The PDK used here is ASAP7 with modified .lib files: the timing, capacitance and power values were changed, while the .lef, .gds and wire RC files are unchanged. All results below are for the modified .lib, and differ from what the original PDK gives.

### src/rtl/instr_pack.sv
// Shared definitions for the instruction fetch block.
//   PC_W_DEF, RAS_DEPTH_DEF : default program-counter width / return-stack depth
//   INSTR_W                 : instruction word width from the ROM
//   fetch_state_e           : fetch sequencer states
//   exec_ctrl_t             : decoder/register-stage controls sampled in EXEC
package instr_pack;

    localparam int PC_W_DEF      = 12;
    localparam int RAS_DEPTH_DEF = 4;
    localparam int INSTR_W       = 9;

    typedef enum logic [1:0] {
        IDLE  = 2'd0,
        FETCH = 2'd1,
        EXEC  = 2'd2,
        HALT  = 2'd3
    } fetch_state_e;

    typedef struct packed {
        logic done;
        logic call;
        logic ret;
        logic br;
    } exec_ctrl_t;

endpackage

### src/rtl/ret_stack.sv
// Return-address stack (LIFO).
//   clk, reset_n : clock, async active-low reset (empties the stack)
//   clr          : synchronous empty, wins over push/pop
//   push, din    : store din; ignored when full
//   pop          : discard top entry; ignored when empty
//   full, empty  : occupancy flags
//   top          : most recently pushed entry (0 when empty)
module ret_stack #(
    parameter int DEPTH = 4,
    parameter int W     = 12
) (
    input  logic         clk,
    input  logic         reset_n,
    input  logic         clr,
    input  logic         push,
    input  logic         pop,
    input  logic [W-1:0] din,
    output logic         full,
    output logic         empty,
    output logic [W-1:0] top
);

    localparam int CW = $clog2(DEPTH + 1);

    logic [CW-1:0]             cnt;
    logic [DEPTH-1:0][W-1:0]   stk;

    assign full  = (cnt == CW'(DEPTH));
    assign empty = (cnt == '0);

    always_ff @(posedge clk or negedge reset_n) begin
        if (!reset_n)              cnt <= '0;
        else if (clr)              cnt <= '0;
        else if (push && !full)    cnt <= cnt + CW'(1);
        else if (pop && !empty)    cnt <= cnt - CW'(1);
    end

    // Entry storage needs no reset: cnt alone decides what is live.
    always_ff @(posedge clk) begin
        if (push && !full && !clr) begin
            for (int i = 0; i < DEPTH; i++)
                if (cnt == CW'(i)) stk[i] <= din;
        end
    end

    always_comb begin
        top = '0;
        for (int i = 0; i < DEPTH; i++)
            if (cnt == CW'(i + 1)) top = stk[i];
    end

endmodule

### src/rtl/fetch_unit.sv
// Two-cycle instruction fetch sequencer with return-address stack.
//   clk, reset_n      : clock, async active-low reset
//   start             : run request (IDLE / HALT)
//   imem_data         : synchronous ROM data for pc_o
//   done, jump2sub, sub_target, ret_en, br_take, br_target : EXEC controls
//   pc_o              : ROM address
//   instr, instr_vld  : registered instruction, high during EXEC
//   halted            : in HALT
//   stack_err         : sticky stack overflow/underflow
module fetch_unit
    import instr_pack::*;
#(
    parameter int PC_W      = PC_W_DEF,
    parameter int RAS_DEPTH = RAS_DEPTH_DEF
) (
    input  logic               clk,
    input  logic               reset_n,
    input  logic               start,
    input  logic [INSTR_W-1:0] imem_data,
    input  logic               done,
    input  logic               jump2sub,
    input  logic [PC_W-1:0]    sub_target,
    input  logic               ret_en,
    input  logic               br_take,
    input  logic [PC_W-1:0]    br_target,
    output logic [PC_W-1:0]    pc_o,
    output logic [INSTR_W-1:0] instr,
    output logic               instr_vld,
    output logic               halted,
    output logic               stack_err
);

    fetch_state_e       state, state_nxt;
    logic [PC_W-1:0]    pc_q, pc_nxt, pc_inc;
    logic [INSTR_W-1:0] instr_q, instr_nxt;
    logic               err_q, err_nxt;
    logic               ras_clr, ras_push, ras_pop, ras_full, ras_empty;
    logic [PC_W-1:0]    ras_top;
    exec_ctrl_t         ctrl;

    assign ctrl   = '{done: done, call: jump2sub, ret: ret_en, br: br_take};
    assign pc_inc = pc_q + PC_W'(1);   // wraps all-ones -> 0

    ret_stack #(.DEPTH(RAS_DEPTH), .W(PC_W)) u_ras (
        .clk     (clk),
        .reset_n (reset_n),
        .clr     (ras_clr),
        .push    (ras_push),
        .pop     (ras_pop),
        .din     (pc_inc),
        .full    (ras_full),
        .empty   (ras_empty),
        .top     (ras_top)
    );

    always_ff @(posedge clk or negedge reset_n) begin
        if (!reset_n) begin
            state   <= IDLE;
            pc_q    <= '0;
            instr_q <= '0;
            err_q   <= 1'b0;
        end else begin
            state   <= state_nxt;
            pc_q    <= pc_nxt;
            instr_q <= instr_nxt;
            err_q   <= err_nxt;
        end
    end

    always_comb begin
        state_nxt = state;
        pc_nxt    = pc_q;
        instr_nxt = instr_q;
        err_nxt   = err_q;
        ras_clr   = 1'b0;
        ras_push  = 1'b0;
        ras_pop   = 1'b0;
        case (state)
            IDLE, HALT: begin
                if (start) begin
                    pc_nxt    = '0;
                    err_nxt   = 1'b0;
                    ras_clr   = 1'b1;
                    state_nxt = FETCH;
                end
            end
            FETCH: begin
                instr_nxt = imem_data;
                state_nxt = EXEC;
            end
            EXEC: begin
                if (ctrl.done) begin
                    state_nxt = HALT;          // pc held
                end else begin
                    state_nxt = FETCH;
                    if (ctrl.call) begin
                        // Overflow drops the return address but still jumps.
                        if (ras_full) err_nxt  = 1'b1;
                        else          ras_push = 1'b1;
                        pc_nxt = sub_target;
                    end else if (ctrl.ret) begin
                        if (ras_empty) begin
                            err_nxt = 1'b1;
                            pc_nxt  = pc_inc;
                        end else begin
                            ras_pop = 1'b1;
                            pc_nxt  = ras_top;
                        end
                    end else if (ctrl.br) begin
                        pc_nxt = br_target;
                    end else begin
                        pc_nxt = pc_inc;
                    end
                end
            end
            default: state_nxt = IDLE;
        endcase
    end

    assign pc_o      = pc_q;
    assign instr     = instr_q;
    assign instr_vld = (state == EXEC);
    assign halted    = (state == HALT);
    assign stack_err = err_q;

endmodule
### config.mk
export PLATFORM = asap7
export DESIGN_NAME = fetch_unit
export DESIGN_NICKNAME = d
export VERILOG_FILES = /design/src/rtl/instr_pack.sv /design/src/rtl/ret_stack.sv /design/src/rtl/fetch_unit.sv
export SDC_FILE = /design/constraint.sdc
export NUM_CORES = 1
export LEC_CHECK = 0
export BC_NLDM_LIB_FILES = /design/modified/asap7sc7p5t_AO_RVT_FF_nldm_211120.lib /design/modified/asap7sc7p5t_INVBUF_RVT_FF_nldm_220122.lib /design/modified/asap7sc7p5t_OA_RVT_FF_nldm_211120.lib /design/modified/asap7sc7p5t_SIMPLE_RVT_FF_nldm_211120.lib /design/modified/asap7sc7p5t_SEQ_RVT_FF_nldm_220123.lib
export BUFFER_PORTS_ARGS = -buffer_cell BUFx3_ASAP7_75t_R
export CAP_MARGIN = 30
export CELL_PAD_IN_SITES_DETAIL_PLACEMENT = 1
export CELL_PAD_IN_SITES_GLOBAL_PLACEMENT = 2
export CORE_UTILIZATION = 39
export CORNER = BC
export CTS_CLUSTER_DIAMETER = 20
export DETAILED_ROUTE_END_ITERATION = 12
export GPL_TIMING_DRIVEN = 0
export PLACE_DENSITY_LB_ADDON = 0.1
export RECOVER_POWER = 100
export SLEW_MARGIN = 0
export SYNTH_ARGS = -nofsm -noshare
export SYNTH_HDL_FRONTEND = slang
export SYNTH_SLANG_ARGS = --single-unit
### constraint.sdc
# times in ps, capacitances in fF
create_clock -name clk -period 390 [get_ports clk]
set_input_delay 58.5 -clock clk [delete_from_list [all_inputs] [get_ports clk]]
set_output_delay 58.5 -clock clk [all_outputs]
set_load 3 [all_outputs]
### asap7_excerpts/config.mk
# Some lines of asap7/config.mk
# A value set with ?= is a default, which the design's own settings replace.
export DONT_USE_CELLS          = *x1p*_ASAP7* *xp*_ASAP7*
export DONT_USE_CELLS          += SDF* ICG*
export PLACE_DENSITY ?= 0.60
export MIN_ROUTING_LAYER       ?= M2
export MIN_CLK_ROUTING_LAYER   ?= M4
export MAX_ROUTING_LAYER       ?= M7
### asap7_excerpts/tech.lef
# Some lines of asap7/lef/asap7_tech_1x_201209.lef
LAYER M2
  TYPE ROUTING ;
  DIRECTION HORIZONTAL ;
  WIDTH 0.018 ;
  PITCH 0.045 0.036 ;
END M2
LAYER M3
  TYPE ROUTING ;
  DIRECTION VERTICAL ;
  PITCH 0.036 ;
  WIDTH 0.018 ;
END M3
LAYER M4
  TYPE ROUTING ;
  DIRECTION HORIZONTAL ;
  PITCH 0.048 ;
  WIDTH 0.024 ;
END M4
LAYER M5
  TYPE ROUTING ;
  DIRECTION VERTICAL ;
  PITCH 0.048 ;
  WIDTH 0.024 ;
END M5
LAYER M6
  TYPE ROUTING ;
  DIRECTION HORIZONTAL ;
  PITCH 0.064 ;
  WIDTH 0.032 ;
END M6
LAYER M7
  TYPE ROUTING ;
  DIRECTION VERTICAL ;
  PITCH 0.064 ;
  WIDTH 0.032 ;
  TYPE ROUTING ;
  DIRECTION VERTICAL ;
END M7
# Some lines of asap7/lef/asap7sc7p5t_28_R_1x_220121a.lef
SITE asap7sc7p5t
  CLASS CORE ;
  SIZE 0.054 BY 0.270 ;
END asap7sc7p5t
### asap7_excerpts/setRC.tcl
# Some lines of asap7/setRC.tcl
# kohm/um and fF/um, for estimates until the routed wires are extracted.
set_layer_rc -layer M2 -resistance 4.62311E-02 -capacitance 1.84542E-01
set_layer_rc -layer M3 -resistance 3.63251E-02 -capacitance 1.53955E-01
set_layer_rc -layer M4 -resistance 2.03083E-02 -capacitance 1.89434E-01
set_layer_rc -layer M5 -resistance 1.93005E-02 -capacitance 1.71593E-01
set_layer_rc -layer M6 -resistance 1.18619E-02 -capacitance 1.76146E-01
set_layer_rc -layer M7 -resistance 1.25311E-02 -capacitance 1.47030E-01
set_wire_rc -signal -resistance 3.23151E-02 -capacitance 1.73323E-01
set_wire_rc -clock -resistance 5.13971E-02 -capacitance 1.44549E-01
### asap7_excerpts/modified/cells.lib
/* modified .lib: these are not the original PDK's values */
/* An excerpt, not the whole library; the values are the modified ones that the flow read. Cells:
   for some kinds of gate, the type with the most total area after synthesis (run 1). Some cells of
   the worst setup path after layout (run 1) are included. Delay tables are given for some arcs of
   that path, cut to the rows and columns near its slews and loads. The other tables are samples,
   cut to their first index points. All files have the units and conditions of the first. Other
   cells, attributes and tables are omitted. */
/* /design/modified/asap7sc7p5t_AO_RVT_FF_nldm_211120.lib (modified) */
library (asap7sc7p5t_AO_RVT_FF_nldm_211120) {
  delay_model : table_lookup;
  capacitive_load_unit (1,ff);
  leakage_power_unit : "1pW";
  time_unit : "1ps";
  voltage_unit : "1V";
  nom_voltage : 0.77;
  lu_table_template (delay_template_7x7_x1) {
    variable_1 : input_net_transition;
    variable_2 : total_output_net_capacitance;
  }
  cell (AO21x1_ASAP7_75t_R) {
    area : 0.08748;
    leakage_power () {
      value : 95.9577;
    }
    pin (Y) {
      direction : output;
      function : "(A1 * A2) + (B)";
      timing () {
        related_pin : "A1";
        timing_sense : positive_unate;
        timing_type : combinational;
        cell_rise (delay_template_7x7_x1) {
          index_1 ("5, 10, 20");
          index_2 ("0.72, 1.44");
          values ( \
            "15.3819, 18.2195", \
            "16.4771, 19.3194", \
            "18.2905, 21.1848" \
          );
        }
      }
    }
    pin (A1) {
      direction : input;
      capacitance : 0.632408;
      rise_capacitance : 0.632408;
      fall_capacitance : 0.623829;
    }
    pin (A2) {
      direction : input;
      capacitance : 0.646856;
      rise_capacitance : 0.646856;
      fall_capacitance : 0.646681;
    }
    pin (B) {
      direction : input;
      capacitance : 0.647152;
      rise_capacitance : 0.639354;
      fall_capacitance : 0.647152;
    }
  }
}
/* /design/modified/asap7sc7p5t_INVBUF_RVT_FF_nldm_220122.lib (modified) */
library (asap7sc7p5t_INVBUF_RVT_FF_nldm_211120) {
  lu_table_template (delay_template_7x7_x1) {
    variable_1 : input_net_transition;
    variable_2 : total_output_net_capacitance;
  }
  cell (BUFx3_ASAP7_75t_R) {
    area : 0.08748;
    leakage_power () {
      value : 101.763;
    }
    pin (Y) {
      direction : output;
      function : "A";
    }
    pin (A) {
      direction : input;
      capacitance : 0.748994;
      rise_capacitance : 0.748835;
      fall_capacitance : 0.748994;
    }
  }
  cell (BUFx6f_ASAP7_75t_R) {
    area : 0.1458;
    pin (Y) {
      direction : output;
      function : "A";
      timing () {
        related_pin : "A";
        timing_sense : positive_unate;
        timing_type : combinational;
        cell_fall (delay_template_7x7_x1) {
          index_1 ("10, 20");
          index_2 ("11.52, 23.04");
          values ( \
            "23.0685, 29.3762", \
            "27.0335, 33.3377" \
          );
        }
      }
    }
    pin (A) {
      direction : input;
      capacitance : 1.43981;
      rise_capacitance : 1.43981;
      fall_capacitance : 1.43599;
    }
  }
  cell (INVx1_ASAP7_75t_R) {
    area : 0.04374;
    leakage_power () {
      value : 41.7487;
    }
    pin (Y) {
      direction : output;
      function : "!A";
      timing () {
        related_pin : "A";
        timing_sense : negative_unate;
        timing_type : combinational;
        cell_rise (delay_template_7x7_x1) {
          index_1 ("5, 10");
          index_2 ("0.72, 1.44");
          values ( \
            "4.99362, 6.89237", \
            "6.41468, 8.50924" \
          );
        }
      }
    }
    pin (A) {
      direction : input;
      capacitance : 0.683716;
      rise_capacitance : 0.683678;
      fall_capacitance : 0.683716;
    }
  }
}
/* /design/modified/asap7sc7p5t_OA_RVT_FF_nldm_211120.lib (modified) */
library (asap7sc7p5t_OA_RVT_FF_nldm_211120) {
  lu_table_template (delay_template_7x7_x1) {
    variable_1 : input_net_transition;
    variable_2 : total_output_net_capacitance;
  }
  power_lut_template (power_template_7x7_x1) {
    variable_1 : input_transition_time;
    variable_2 : total_output_net_capacitance;
  }
  cell (OA21x2_ASAP7_75t_R) {
    area : 0.10206;
    leakage_power () {
      value : 86.4269;
    }
    pin (Y) {
      direction : output;
      function : "(A1 * B) + (A2 * B)";
      timing () {
        related_pin : "A1";
        timing_sense : positive_unate;
        timing_type : combinational;
        cell_rise (delay_template_7x7_x1) {
          index_1 ("10, 20, 40, 80");
          index_2 ("1.44, 2.88");
          values ( \
            "21.9133, 25.1567", \
            "25.5036, 28.7136", \
            "30.7658, 34.0561", \
            "37.7501, 41.085" \
          );
        }
      }
      internal_power () {
        related_pin : "B";
        when : "(!A1 * A2)";
        rise_power (power_template_7x7_x1) {
          index_1 ("5, 10, 20");
          index_2 ("1.44, 2.88, 5.76");
          values ( \
            "0.329439, 0.344685, 0.361674", \
            "0.320487, 0.334721, 0.352613", \
            "0.313271, 0.323457, 0.329731" \
          );
        }
      }
    }
    pin (A1) {
      direction : input;
      capacitance : 0.871883;
      rise_capacitance : 0.860269;
      fall_capacitance : 0.871883;
    }
    pin (A2) {
      direction : input;
      capacitance : 0.914371;
      rise_capacitance : 0.914371;
      fall_capacitance : 0.914274;
    }
    pin (B) {
      direction : input;
      capacitance : 0.897213;
      rise_capacitance : 0.897213;
      fall_capacitance : 0.887245;
    }
  }
}
/* /design/modified/asap7sc7p5t_SIMPLE_RVT_FF_nldm_211120.lib (modified) */
library (asap7sc7p5t_SIMPLE_RVT_FF_nldm_250407) {
  lu_table_template (delay_template_7x7) {
    variable_1 : input_net_transition;
    variable_2 : total_output_net_capacitance;
  }
  power_lut_template (power_template_7x7) {
    variable_1 : input_transition_time;
    variable_2 : total_output_net_capacitance;
  }
  cell (AND2x2_ASAP7_75t_R) {
    area : 0.08748;
    cell_leakage_power : 69.456;
    leakage_power () {
      value : 69.456;
    }
    pin (Y) {
      direction : output;
      function : "(A * B)";
      timing () {
        related_pin : "A";
        timing_sense : positive_unate;
        timing_type : combinational;
        cell_rise (delay_template_7x7) {
          index_1 ("5, 10, 20");
          index_2 ("1.44, 2.88, 5.76");
          values ( \
            "21.2567, 24.8965, 31.1751", \
            "22.6755, 26.3118, 32.5822", \
            "25.2077, 28.8633, 35.1522" \
          );
        }
      }
    }
    pin (A) {
      direction : input;
      capacitance : 0.723875;
      rise_capacitance : 0.723875;
      fall_capacitance : 0.709422;
    }
    pin (B) {
      direction : input;
      capacitance : 0.738574;
      rise_capacitance : 0.737458;
      fall_capacitance : 0.738574;
    }
  }
  cell (NAND2x1_ASAP7_75t_R) {
    area : 0.08748;
    cell_leakage_power : 56.9578;
    leakage_power () {
      value : 56.9578;
    }
    pin (Y) {
      direction : output;
      function : "(!A) + (!B)";
      internal_power () {
        related_pin : "B";
        rise_power (power_template_7x7) {
          index_1 ("5, 10, 20");
          index_2 ("0.72, 1.44, 2.88");
          values ( \
            "0.448056, 0.48987, 0.528129", \
            "0.408654, 0.444932, 0.487128", \
            "0.394724, 0.416427, 0.445542" \
          );
        }
      }
    }
    pin (A) {
      direction : input;
      capacitance : 1.0574;
      rise_capacitance : 1.0574;
      fall_capacitance : 1.0244;
    }
    pin (B) {
      direction : input;
      capacitance : 1.05894;
      rise_capacitance : 1.05736;
      fall_capacitance : 1.05894;
    }
  }
  cell (NAND2x2_ASAP7_75t_R) {
    area : 0.1458;
    pin (Y) {
      direction : output;
      function : "(!A) + (!B)";
      timing () {
        related_pin : "A";
        timing_sense : negative_unate;
        timing_type : combinational;
        cell_fall (delay_template_7x7) {
          index_1 ("20, 40, 80");
          index_2 ("1.44, 2.88, 5.76");
          values ( \
            "10.0482, 12.6359, 17.1843", \
            "11.7635, 15.0619, 20.5264", \
            "13.0704, 17.5315, 24.7701" \
          );
        }
      }
    }
    pin (A) {
      direction : input;
      capacitance : 2.05711;
      rise_capacitance : 2.05711;
      fall_capacitance : 1.99547;
    }
    pin (B) {
      direction : input;
      capacitance : 2.17732;
      rise_capacitance : 2.17359;
      fall_capacitance : 2.17732;
    }
  }
  cell (NOR2x1_ASAP7_75t_R) {
    area : 0.08748;
    cell_leakage_power : 36.2396;
    leakage_power () {
      value : 36.2396;
    }
    pin (Y) {
      direction : output;
      function : "(!A * !B)";
      timing () {
        related_pin : "A";
        timing_sense : negative_unate;
        timing_type : combinational;
        cell_rise (delay_template_7x7) {
          index_1 ("5, 10, 20");
          index_2 ("0.72, 1.44, 2.88");
          values ( \
            "9.67885, 12.3736, 17.6442", \
            "11.4174, 14.1981, 19.4951", \
            "13.6572, 16.9726, 22.8584" \
          );
        }
      }
    }
    pin (A) {
      direction : input;
      capacitance : 1.49253;
      rise_capacitance : 1.44227;
      fall_capacitance : 1.49253;
    }
    pin (B) {
      direction : input;
      capacitance : 1.51274;
      rise_capacitance : 1.51274;
      fall_capacitance : 1.51006;
    }
  }
  cell (OR2x2_ASAP7_75t_R) {
    area : 0.08748;
    pin (Y) {
      direction : output;
      function : "(A) + (B)";
      timing () {
        related_pin : "B";
        timing_sense : positive_unate;
        timing_type : combinational;
        cell_rise (delay_template_7x7) {
          index_1 ("40, 80");
          index_2 ("1.44, 2.88");
          values ( \
            "27.104, 30.1116", \
            "33.4627, 36.6127" \
          );
        }
        cell_fall (delay_template_7x7) {
          index_1 ("20, 40");
          index_2 ("1.44, 2.88");
          values ( \
            "25.9311, 28.9785", \
            "31.6947, 34.8533" \
          );
        }
      }
    }
    pin (A) {
      direction : input;
      capacitance : 0.665978;
      rise_capacitance : 0.651353;
      fall_capacitance : 0.665978;
    }
    pin (B) {
      direction : input;
      capacitance : 0.663569;
      rise_capacitance : 0.663569;
      fall_capacitance : 0.662906;
    }
  }
  cell (OR3x1_ASAP7_75t_R) {
    area : 0.08748;
    cell_leakage_power : 49.5086;
    leakage_power () {
      value : 49.5086;
    }
    pin (Y) {
      direction : output;
      function : "(A) + (B) + (C)";
    }
    pin (A) {
      direction : input;
      capacitance : 0.758286;
      rise_capacitance : 0.758286;
      fall_capacitance : 0.756862;
    }
    pin (B) {
      direction : input;
      capacitance : 0.711297;
      rise_capacitance : 0.697694;
      fall_capacitance : 0.711297;
    }
    pin (C) {
      direction : input;
      capacitance : 0.749671;
      rise_capacitance : 0.734469;
      fall_capacitance : 0.749671;
    }
  }
  cell (TIEHIx1_ASAP7_75t_R) {
    area : 0.04374;
    cell_leakage_power : 0.795658;
    leakage_power () {
      value : 0.795658;
    }
    pin (H) {
      direction : output;
      function : "1";
    }
  }
  cell (XNOR2x2_ASAP7_75t_R) {
    area : 0.16038;
    cell_leakage_power : 148.19;
    leakage_power () {
      value : 148.19;
    }
    pin (Y) {
      direction : output;
      function : "(A * B) + (!A * !B)";
      timing () {
        related_pin : "A";
        timing_sense : non_unate;
        timing_type : combinational;
        cell_rise (delay_template_7x7) {
          index_1 ("5, 10");
          index_2 ("1.44, 2.88, 5.76");
          values ( \
            "17.0029, 18.8622, 22.2003", \
            "17.9504, 19.8141, 23.1488" \
          );
        }
      }
    }
    pin (A) {
      direction : input;
      capacitance : 1.33116;
      rise_capacitance : 1.32327;
      fall_capacitance : 1.33116;
    }
    pin (B) {
      direction : input;
      capacitance : 1.24764;
      rise_capacitance : 1.24764;
      fall_capacitance : 1.12941;
    }
  }
}
/* /design/modified/asap7sc7p5t_SEQ_RVT_FF_nldm_220123.lib (modified) */
library (asap7sc7p5t_SEQ_RVT_FF_nldm_220123) {
  lu_table_template (delay_template_7x7) {
    variable_1 : input_net_transition;
    variable_2 : total_output_net_capacitance;
  }
  power_lut_template (passive_power_template_7x1) {
    variable_1 : input_transition_time;
  }
  cell (DFFASRHQNx1_ASAP7_75t_R) {
    area : 0.37908;
    pin (QN) {
      direction : output;
      function : "IQN";
      timing () {
        related_pin : "CLK";
        timing_sense : non_unate;
        timing_type : rising_edge;
        cell_rise (delay_template_7x7) {
          index_1 ("20, 40, 80");
          index_2 ("0.72, 1.44");
          values ( \
            "59.6919, 64.8283", \
            "65.4056, 70.5221", \
            "72.848, 77.9897" \
          );
        }
      }
    }
    pin (CLK) {
      direction : input;
      capacitance : 0.488057;
      rise_capacitance : 0.488057;
      fall_capacitance : 0.487869;
    }
    pin (D) {
      direction : input;
      capacitance : 0.604726;
      rise_capacitance : 0.604726;
      fall_capacitance : 0.601896;
    }
    pin (RESETN) {
      direction : input;
      capacitance : 0.778822;
      rise_capacitance : 0.778822;
      fall_capacitance : 0.776294;
    }
    pin (SETN) {
      direction : input;
      capacitance : 1.12953;
      rise_capacitance : 1.12725;
      fall_capacitance : 1.12953;
    }
    ff (IQN,IQNN) {
      clear : "!SETN";
      clocked_on : "CLK";
      next_state : "!D";
      preset : "!RESETN";
    }
  }
  cell (DFFHQNx1_ASAP7_75t_R) {
    area : 0.2916;
    leakage_power () {
      value : 174.81;
    }
    pin (QN) {
      direction : output;
      function : "IQN";
    }
    pin (CLK) {
      direction : input;
      capacitance : 0.50635;
      rise_capacitance : 0.501926;
      fall_capacitance : 0.50635;
      internal_power () {
        when : "(!D * !QN)";
        fall_power (passive_power_template_7x1) {
          index_1 ("5, 10");
          values ( \
            "0.795632, 0.78921" \
          );
        }
      }
    }
    pin (D) {
      direction : input;
      capacitance : 0.602709;
      rise_capacitance : 0.602709;
      fall_capacitance : 0.600678;
    }
    ff (IQN,IQNN) {
      clocked_on : "CLK";
      next_state : "!D";
    }
  }
}
The following results are with the modified .lib, not the original.
=== Cells and area after synthesis (run 1), for the excerpt's cell types ===
{| class="wikitable"
|+ Instances and area
! cell type !! count !! area (um^2)
|-
| DFFHQNx1 || 48 || 13.997
|-
| DFFASRHQNx1 || 27 || 10.235
|-
| OA21x2 || 63 || 6.430
|-
| NAND2x1 || 55 || 4.811
|-
| AO21x1 || 36 || 3.149
|-
| INVx1 || 33 || 1.443
|-
| XNOR2x2 || 9 || 1.443
|-
| AND2x2 || 15 || 1.312
|-
| OR3x1 || 15 || 1.312
|-
| NOR2x1 || 14 || 1.225
|-
| BUFx3 || 11 || 0.962
|-
| OR2x2 || 11 || 0.962
|-
| BUFx6f || 5 || 0.729
|-
| NAND2x2 || 1 || 0.146
|-
| TIEHIx1 || 1 || 0.044
|-
| types not in the excerpt (19) || 91 || 11.387
|-
| all cells || 435 || 59.588
|}

=== Cell delays on the worst setup path of the routed design (run 1) ===
Extracted parasitics: loads include the wires, and delays are computed at the effective capacitance, not at the whole load.

* Path kind: register to register
* Clock arrival at the launching flip-flop: 63.0 ps

{| class="wikitable"
|+ Arcs
! cell type !! pins !! edges !! wire delay to the input (ps) !! slew at the input (ps) !! fanout !! load (fF) !! cell delay (ps) !! arrival at the output (ps)
|-
| DFFASRHQNx1 || CLK->QN || rise->rise || 0.0 || 22.8 || 1 || 0.73 || 60.5 || 123.5
|-
| BUFx2 || A->Y || rise->rise || 0.1 || 19.1 || 10 || 11.66 || 39.4 || 163.0
|-
| NAND2x2 || A->Y || rise->fall || 2.5 || 52.0 || 5 || 4.46 || 18.8 || 184.3
|-
| OR2x2 || B->Y || fall->fall || 0.6 || 25.9 || 1 || 1.47 || 27.7 || 212.6
|-
| BUFx6f || A->Y || fall->fall || 0.1 || 11.5 || 10 || 15.93 || 25.0 || 237.6
|-
| NAND3x1 || C->Y || fall->rise || 1.2 || 24.2 || 7 || 6.86 || 45.0 || 283.8
|-
| OR2x2 || B->Y || rise->rise || 1.6 || 70.4 || 1 || 0.74 || 30.4 || 315.8
|-
| BUFx2 || A->Y || rise->rise || 0.1 || 9.7 || 6 || 7.19 || 29.2 || 345.0
|-
| BUFx3 || A->Y || rise->rise || 0.8 || 32.5 || 10 || 12.22 || 36.3 || 382.1
|-
| OA21x2 || A1->Y || rise->rise || 1.8 || 38.2 || 1 || 0.74 || 28.7 || 412.6
|}

* Arrival time: 412.7 ps
* Data required time: 443.6 ps
* Setup slack: 31.0 ps

The following results are with the modified .lib, not the original.
==> results of run 1 <==
## power by group through the flow
stage	registers [uW]	logic (uW)	clock network, uW
finish	636	1130	218
global route	645	1180	230
CTS	637	1160	221
detailed placement	651	1160	0
global placement	649	1160	0
floorplan	641	969	0
## state kept, by name, indices dropped and copies added (netlist names)
| register | flops |
|---|---|
| instr | 9 |
| u_ras.cnt | 3 |
| pc_o | 12 |
| stack_err | 1 |
| state | 2 |
| u_ras.stk | 48 |
## worst min-delay path by stage
stage | from | endpoint | depth (start not counted)
CTS | imem_data[1] | instr[1] | 2
global route | imem_data[1] | instr[1] | 2
global placement | pc_o[11] | pc_o[11] | 1
detailed placement | pc_o[11] | pc_o[11] | 1
finish | imem_data[1] | instr[1] | 2
floorplan | reset_n | instr[0] | 0
## metal layers
metal  share of wire, %  track usage [%]  vias to the layer above
M7                    0                0                        -
M6                    0                0                        0
M5                  2.8             2.66                        0
M4                  5.5             1.77                       42
M3                   48             17.7                      180
M2                   44             21.4                     2512
M1                    -                -                     1668
## layout make-up
cell class | count | area share [%]
tie cells | 27 | 1.69
flip-flops and latches | 75 | 34.7
repair buffers | 63 | 7.34
clock buffers | 12 | 2.00
well taps | 90 | 3.75
inverters | 33 | 2.07
clock inverters | 3 | 0.375
plain buffers | 33 | 4.28
multi-input cells | 293 | 43.8
## kinds of logic after synthesis
kind of cell	share of synthesized area (%)
other	0.0734
buffers and inverters	7.63
xor gates and xnor gates	2.69
and+or+nand+nor	19.2
AOI/OAI and AO/OA	29.7
DFF	40.7
## layout by cell type, fill, tap and decap left out, types with 8 or more instances in the layout
master	instances
AND2x2	15
AO21x1	36
AO221x1	8
AOI21x1	9
BUFx2	46
BUFx3	43
BUFx4	9
DFFASRHQNx1	27
DFFHQNx1	48
INVx1	33
NAND2x1	55
NOR2x1	14
OA21x2	63
OAI22x1	13
OR2x2	11
OR3x1	15
TIEHIx1	27
XNOR2x2	9
## worst register-to-register path, stage by stage (launching register included)
cell	delay, ps
DFFASRHQNx1	61
BUFx2	39
NAND2x2	21
OR2x2	28
BUFx6f	25
NAND3x1	46
OR2x2	32
BUFx2	29
BUFx3	37
OA21x2	31
## stage by stage
stage	hold slack, ps	total power, uW	worst slack [ps]
2_1_floorplan	34.0	1610	74.0
3_3_place_gp	56.9	1800	49.6
3_5_place_dp	57.2	1810	51.5
4_1_cts	2.83	2020	45.7
5_1_grt	0.145	2050	18.1
6_report	4.68	1980	31.0
==> results.md, run 1 <==
* Initial Util at between 30% and 40%
* Post-route cell area at 69.9 um2
* ANT cells at 0
* Filler cell count at a little over 1000
* Type of the most critical hold path: in -> reg
* Top-area cell type share of the netlist area at between 20% and 30%
* Setup violators final at 0
* DRC violations left at 0
* Total number of vias at between 4000 and 5000
* Routed Wire Length at between 1000 and 1500 um
* Die Width at roughly 14 um
* Top-count cell post-synth: OA21x2
* Arr. time, crit path at 413 ps
* Worst vdd ir at a little over 0.005 V
* Top cells by count, synth: OA21x2, NAND2x1, DFFHQNx1
* Congestion Overflow GR at 0
* M4 wire length at about 80 um
* Cell variety after synth at 34
* Fmax at between 2000 and 3000 MHz
* Final Util at a little under half
* Post-DP HPWL at 1110 um
* Vias in the first global route at ~4200
* CP Launch Point: u_ras.cnt[0]
* Setup CP Type: reg -> reg
* Mapped Cells at ~440
* Worst Setup EP: u_ras.stk[23]
* Clk Tree Root Cell: BUFx4
* Period utilisation layout at a little over 90%
* Status: finished, final reports clean
* PD cells at about 28000 nW/um2
* Sw Pwr at just over 700 uW
* # hold bufs at CTS at 1
* Vert. Die Dim at 14.4 um
* Synth Flop Type: DFFHQNx1
* Critical path depth at 9
* Register area at between 20 and 25 um2
* Clock Skew at about 4.0 ps
* Cell area after synthesis at 59.6 um2
* Max Cap Viol at 0
* Area of the multi-input gates at 30.6 um2
* Post-CTS setup buffer count at 0
* Placed Cells at approximately 610
* TritonCTS buffer count at 9
* Iter 0 DRT Violations at about 110
* Clk pwr share at a little over a tenth
* PostCTS Resize Cnt at 0
* Layout area overhead at 17.3%
* Sequential group share of total power at around a third
* Reg2reg setup slack at approximately 31 ps
* Sw frac at between 30% and 40%
* Setup TNS at 0 ps
* CP Max Fanout at 10
* Die area at 206 um2
* Non-Filler Instances at roughly 630
* Yosys Warn Count at 1
* Placed Instance Area at just under 70 um2
* Sequential area share after synthesis at 40.7%
* Area contributors post-synth: DFFHQNx1, DFFASRHQNx1, OA21x2
* Final Hold Viols at 0
* Slew Limit Fails at 0
* Critical path's largest stage delay at 61 ps
* Crit path capture type: register
* Least-Margin Pin Slew at approximately 120 ps
* Leakage at 0.0372 uW
* M2 WL at about 650 um
* Critical Path RT at between 400 and 500 ps
* Largest net degree at the start of global routing at 28
* Port bufs at 62
* Worst r2r dst: u_ras.stk[23]
* Area leader, netlist: DFFHQNx1
* H-tree depth at 3
* Clk Latency, worst-skew pair at between 60 and 70 ps
* First-pass detailed-route iteration total at 4
* Worst slew margin at 62.5%
* Placement Rows at 45
* R2r startpoint: u_ras.cnt[0]
* Layout cell share with drive strength beyond 1 at around two fifths
* P_int at between 1000 and 1500 uW
* Reg clk slew, reported paths at between 20 and 25 ps
* Routed Antenna Nets at 0
* Core area at 150 um2
* Slowest-stage cell, CP: DFFASRHQNx1
* First-pass GRT wire length at between 2000 and 2500 um
* FF-to-FF path depth at 9
* Seq cells post-synth at 75
* Vias per cell at about 7
* Gr usage total at under 10%
* Buffers & Inverters on Critical Path at 4
* Syn_area_per_cell at ~0.14 um2
* Worst Setup Start Kind: register
* Clock buffer depth at 2
* CP Cell Sequence: BUFx2, NAND2x2, OR2x2, BUFx6f, NAND3x1, OR2x2, BUFx2, BUFx3, OA21x2
* Clock Sinks at 75
* TritonCTS clock tree: done
* CP top delay family: buffers and inverters
* Placer congestion estimate at between 0.5 and 0.6
* RSZ-0062 raised after global routing: no
* Ys async rst share at ~36%
* Fin nets at between 500 and 600
* Top Ports at 64
* Avg WL per Cell at 2.36 um
* Comb pwr share at about 57%
* WL M3 at 709 um
* Minimum clock period at 359 ps
Power figures use the tool's default switching activity.
==> run 2, diff against run 1 <==
--- a/config.mk
+++ b/config.mk
@@ -10,7 +10,7 @@
 export CAP_MARGIN = 30
 export CELL_PAD_IN_SITES_DETAIL_PLACEMENT = 1
 export CELL_PAD_IN_SITES_GLOBAL_PLACEMENT = 2
-export CORE_UTILIZATION = 39
+export CORE_UTILIZATION = 35
 export CORNER = BC
 export CTS_CLUSTER_DIAMETER = 20
 export DETAILED_ROUTE_END_ITERATION = 12
The following results are with the modified .lib, not the original.
==> run 2 against run 1 <==
Against the previous run: cell count grew 2.1%; critical endpoint is now u_ras.stk[3]; largest cell class unchanged; worst hold slack lost 0.40 ps; largest power group unchanged; non-clock buffer count grew 6; sequential power is essentially flat; die area grew 9.8%; first-iteration DRC count shrank 32%.
==> results.md, run 2 (synthesized netlist as in run 1, its figures left out) <==
* CP top delay family: simple AND/OR/NAND/NOR gates
* Worst vdd ir at 0.00408 V (-19%)
* Critical path's largest stage delay at 62 ps (+2 ps)
* Commonest non-fill, non-tap cell in the layout: OA21x2
* Setup CP Type: reg -> reg
* Die area at 226 um2 (+9.8%)
* Routed Wire Length at 1560 um (+5.5%)
* Vias per cell at 6.79 (-3.0%)
* Fin nets at 581 (+1.0%)
* Setup violators final at 0 (unchanged)
* Max Cap Viol at 0 (unchanged)
* Biggest register: u_ras.stk
* DRC violations left at 0 (unchanged)
* Congestion Overflow GR at 0 (unchanged)
* Core area at 169 um2 (+13%)
* Worst Setup Start Kind: register
* First-pass GRT wire length at 2380 um (+3.6%)
* Routed Antenna Nets at 0 (unchanged)
* Vert. Die Dim at 15.0 um (+4.8%)
* Period utilisation layout at 93.3% (+1.3 points)
* Placer congestion estimate at 0.542 (+3.3%)
* Buffers & Inverters on Critical Path at 4 (unchanged)
* RSZ-0062 raised after global routing: no
* Initial Util at 35.3% (-4.5 points)
* Minimum clock period at 364 ps (+5.01 ps)
* Clk Tree Root Cell: BUFx4
* Post-CTS setup buffer count at 0 (unchanged)
* Pre-CTS setup slack at 49.5 ps (-2.00 ps)
* Status: finished, final reports clean
* H-tree depth at 3 (unchanged)
* PD cells at 28800 nW/um2 (+1.5%)
* CP Launch Point: u_ras.cnt[1]
* Vias in the first global route at 4184 (-0.36%)
* Least-Margin Pin Slew at 119 ps (-0.948 ps)
* Clock Skew at 4.24 ps (+0.287 ps)
* Layout area overhead at 19.2%
* ANT cells at 0 (unchanged)
* Total number of vias at 4360 (-0.95%)
* Slowest-stage cell, CP: DFFASRHQNx1
* Gr usage total at 8.57% (-0.38 points)
* TritonCTS clock tree: done
* Iter 0 DRT Violations at 74 (-32%)
* CP Cell Sequence: BUFx2, NAND2x2, OR2x2, BUFx6f, NAND3x1, OR2x2, BUFx3, BUFx3, OA21x2
* Arr. time, crit path at 418 ps (+5 ps)
* Crit path capture type: register
* Reg2reg setup slack at 26 ps (-5 ps)
* Setup TNS at 0 ps (unchanged)
* Final Util at 42.1% (-4.6 points)
* Layout cell share with drive strength beyond 1 at 42.5% (+0.75 points)
* Hold Path Sink: instr[1]
* Slew Limit Fails at 0 (unchanged)
* Reg clk slew, reported paths at 25 ps (+2 ps)
* Avg WL per Cell at 2.43 um (+3.3%)
* Worst r2r dst: u_ras.stk[3]
* PnR worst setup slack at 25.9 ps (-5.01 ps)
* Fmax at 2750 MHz (-1.4%)
* Placement Rows at 48 (+6.7%)
* Largest net degree at the start of global routing at 28 (unchanged)
* R2r startpoint: u_ras.cnt[1]
* First-pass detailed-route iteration total at 4 (unchanged)
* FF-to-FF path depth at 9 (unchanged)
* Type of the most critical hold path: in -> reg
* Hold_sp: imem_data[1]
* Critical Path RT at 443 ps (about the same)
* Clk Latency, worst-skew pair at 64 ps (about the same)
* CP Max Fanout at 10 (unchanged)
* TritonCTS buffer count at 9 (unchanged)
* Die Width at 15.0 um (+4.8%)
* Highest-count cells in the layout ignoring fill and taps: OA21x2, NAND2x1, BUFx2
* Port bufs at 62 (unchanged)
* Final Hold Viols at 0 (unchanged)
* Min-Delay Path Depth at 2 (unchanged)
* Worst slew margin at 62.8% (+0.30 points)
* Top Ports at 64 (unchanged)
* Clock buffer depth at 2 (unchanged)
* Filler cell count at 1076 (+6.2%)
* Post-DP HPWL at 1140 um (+2.5%)
* Max reg flops at 48 (unchanged)
* Clock Sinks at 75 (unchanged)
* Leakage at 0.0379 uW (+1.8%)
-- run 2: changes by cell type in the layout (fill, tap and decap cells not counted) --
cell / before / now
INVx4: 3 / 1
BUFx3: 43 / 44
BUFx8: 1 / 0
INVx5: 0 / 2
BUFx12: 1 / 4
BUFx2: 46 / 50
-- run 2: layout make-up --
type | instances | area [um2] | share of cell area (%)
multi-input combinational | 293 | 30.6 | 43.1
sequential | 75 | 24.2 | 34.1
timing repair buffer | 69 | 5.57 | 7.84
buffer | 33 | 3.00 | 4.23
tap | 96 | 2.80 | 3.94
clock buffer | 13 | 1.85 | 2.61
inverter | 33 | 1.44 | 2.03
tie | 27 | 1.18 | 1.66
clock inverter | 3 | 0.292 | 0.411
-- run 2: metal layers --
layer	routed length, um	GRT usage [%]	part of all wire (%)
M2	726	21.2	46
M5	41	2.46	2.6
M3	716	16.5	46
M4	79	1.67	5.1
M6	0	0	0
M7	0	0	0
-- run 2: what timing repair did --
item | CTS | global route
hold endpoints to repair | 27 | 6
setup endpoints to repair | 0 | 0
gates resized for setup | 0 | 0
hold buffers | 1 | 6
-- run 2: worst max path at each step --
stage / endpoint / slack [ps] / cells past startpoint
5_1_grt: u_ras.stk[3] / 17 / 9
2_1_floorplan: pc_o[10] / 74 / 6
3_5_place_dp: pc_o[6] / 50 / 8
4_1_cts: pc_o[6] / 43 / 8
3_3_place_gp: pc_o[6] / 46 / 8
6_report: u_ras.stk[3] / 26 / 9
-- run 2: report_power, final --
group	internal, uW	switching [uW]
logic	618	518
registers	531	105
clock network	159	114
total	1310	737
-- run 2: worst register-to-register path, stage delays in order (launching register included) --
cell         delay, ps
DFFASRHQNx1         62
BUFx2               39
NAND2x2             22
OR2x2               29
BUFx6f              26
NAND3x1             50
OR2x2               35
BUFx3               25
BUFx3               37
OA21x2              29
-- run 2: metrics by stage --
step	total power [uW]	cell area (um2)	cells	hold slack, ps
after floorplan	1610	60.7	461	34.0
after global placement	1810	68.9	619	56.9
after detailed placement	1820	68.9	619	58.0
after CTS	2080	71.2	636	0.991
after global routing	2110	71.0	642	0.0404
final	2050	71.0	642	4.28
==> run 3, diff against run 2 <==
==> constraint.sdc (replaced) <==
# times in ps, capacitances in fF
create_clock -name clk -period 420 [get_ports clk]
set_input_delay 63 -clock clk [delete_from_list [all_inputs] [get_ports clk]]
set_output_delay 63 -clock clk [all_outputs]
set_load 3 [all_outputs]
The following results are with the modified .lib, not the original.
==> run 3 against run 2 <==
Against the previous run: critical path depth is the same; worst setup slack improved by 18 ps; routed wire length up 0.26%; combinational power shrank 8%; count of clock-buffer cells in the layout stayed put; worst hold slack gained 2.8 ps; non-clock buffer count down 6; sequential share of layout area rose by 0.39 points; die area unchanged; power shrank 7.2%; critical path type unchanged.
==> results.md, run 3 (synthesized netlist as in run 1, its figures left out) <==
* Status: finished, final reports clean
* TritonCTS clock tree: done
* H-tree depth at 3 (unchanged)
* Placer congestion estimate at 0.542 (unchanged)
* Setup TNS at 0 ps (unchanged)
* Critical Path RT at 474 ps (+31 ps)
* Die area at 226 um2 (unchanged)
* Commonest non-fill, non-tap cell in the layout: OA21x2
* Vias per cell at 6.93 (+2.1%)
* Die Width at 15.0 um (unchanged)
* Filler cell count at 1079 (+0.28%)
* Reg clk slew, reported paths at 25 ps (about the same)
* TritonCTS buffer count at 9 (unchanged)
* Period utilisation layout at 89.6% (-3.8 points)
* Clk Tree Root Cell: BUFx4
* Minimum clock period at 376 ps (+12.2 ps)
* Post-DP HPWL at 1140 um (unchanged)
* Post-CTS setup buffer count at 0 (unchanged)
* Vert. Die Dim at 15.0 um (unchanged)
* Least-Margin Pin Slew at 118 ps (-1.15 ps)
* Worst vdd ir at 0.00379 V (-7.2%)
* Routed Antenna Nets at 0 (unchanged)
* Clock buffer depth at 2 (unchanged)
* First-pass detailed-route iteration total at 4 (unchanged)
* Fmax at 2660 MHz (-3.2%)
* ANT cells at 0 (unchanged)
* Placement Rows at 48 (unchanged)
* Clk Latency, worst-skew pair at 65 ps (about the same)
* Final Hold Viols at 0 (unchanged)
* # hold bufs at CTS at 1 (unchanged)
* PostCTS Resize Cnt at 0 (unchanged)
* CP Max Fanout at 10 (unchanged)
* Port bufs at 62 (unchanged)
* Max Cap Viol at 0 (unchanged)
* Worst Setup Start Kind: register
* Fin nets at 575 (-1.0%)
* PD cells at 27000 nW/um2 (-6.2%)
* Biggest register: u_ras.stk
* Area of the multi-input gates at 30.6 um2 (unchanged)
* First-pass GRT wire length at 2380 um (unchanged)
* Arr. time, crit path at 431 ps (+13 ps)
* Routed Wire Length at 1570 um (+0.26%)
* Initial Util at 35.3% (unchanged)
* Setup CP Type: reg -> reg
* Leakage at 0.0369 uW (-2.6%)
* Worst slew margin at 63.1% (+0.36 points)
* Highest-count cells in the layout ignoring fill and taps: OA21x2, NAND2x1, BUFx2
* Avg WL per Cell at 2.46 um (+1.2%)
* DRC violations left at 0 (unchanged)
* Total number of vias at 4408 (+1.1%)
* Setup violators final at 0 (unchanged)
* Layout cell share with drive strength beyond 1 at 41.9% (-0.64 points)
* Clock Skew at 4.25 ps (+0.00385 ps)
* Vias in the first global route at 4184 (unchanged)
* Pre-CTS setup slack at 79.5 ps (+30.0 ps)
* Congestion Overflow GR at 0 (unchanged)
* Top Ports at 64 (unchanged)
* Largest net degree at the start of global routing at 28 (unchanged)
* Clock Sinks at 75 (unchanged)
* Register area at 24.2 um2 (unchanged)
* Iter 0 DRT Violations at 72 (-2.7%)
* Crit path capture type: register
* PnR worst setup slack at 43.8 ps (+17.8 ps)
* Max reg flops at 48 (unchanged)
* Layout area overhead at 17.8%
* Core area at 169 um2 (unchanged)
* RSZ-0062 raised after global routing: no
* Gr usage total at 8.57% (unchanged)
* Slew Limit Fails at 0 (unchanged)
* Type of the most critical hold path: in -> reg
## run 3: cell types whose count changed in the layout (fill, tap and decap cells not counted), sizes merged
cell / change
BUF: -6
## run 3: metal layers
metal  global-route usage, %  routed length (um)  vias up
M1                         -                   -     1669
M2                      21.2                 726     2534
M3                      16.5                 716      163
M4                      1.67                  80       42
M5                      2.46                  43        0
M6                         0                   0        0
M7                         0                   0        -
## run 3: worst max-delay path, cell delays in order, from the launching register on
cell	delay [ps]
DFFASRHQNx1	62
BUFx2	38
NAND2x2	21
OR2x2	29
BUFx6f	26
NAND3x1	48
OR2x2	31
BUFx2	29
BUFx2	43
OA21x2	31
## run 3: worst paths after layout
path	start	end	slack (ps)	cells after the start
min reg2reg	pc_o[11]	pc_o[11]	58	1
min in group asynchronous	reset_n	state[1]	20	2
max	u_ras.cnt[1]	u_ras.stk[23]	44	9
max in group asynchronous	reset_n	pc_o[11]	369	2
max reg2reg	u_ras.cnt[1]	u_ras.stk[23]	44	9
min	imem_data[5]	instr[5]	7	2
## run 3: final cells by class
cell class,instances,area share [%]
tie cells,27,1.68
flip-flops and latches,75,34.5
plain buffers,33,3.76
well taps,96,3.99
multi-input cells,293,43.6
clock inverters,3,0.415
clock buffers,13,2.64
repair buffers,63,7.31
inverters,33,2.06
## run 3: power by group
group          internal (uW)  switching, uW
logic                    571            482
clock network            148            106
registers                493           97.8
total                   1210            685
## run 3: per-stage QoR
stage               power [uW]  cells  hold WS (ps)  utilization [%]  area, um2
detailed placement        1690    619          58.0             40.9       68.9
finish                    1900    636          7.06             41.6       70.2
CTS                       1940    636          5.49             42.2       71.2
floorplan                 1490    461          38.5                -       60.7
global placement          1680    619          56.9             40.9       68.9
global route              1960    636          2.70             41.6       70.2
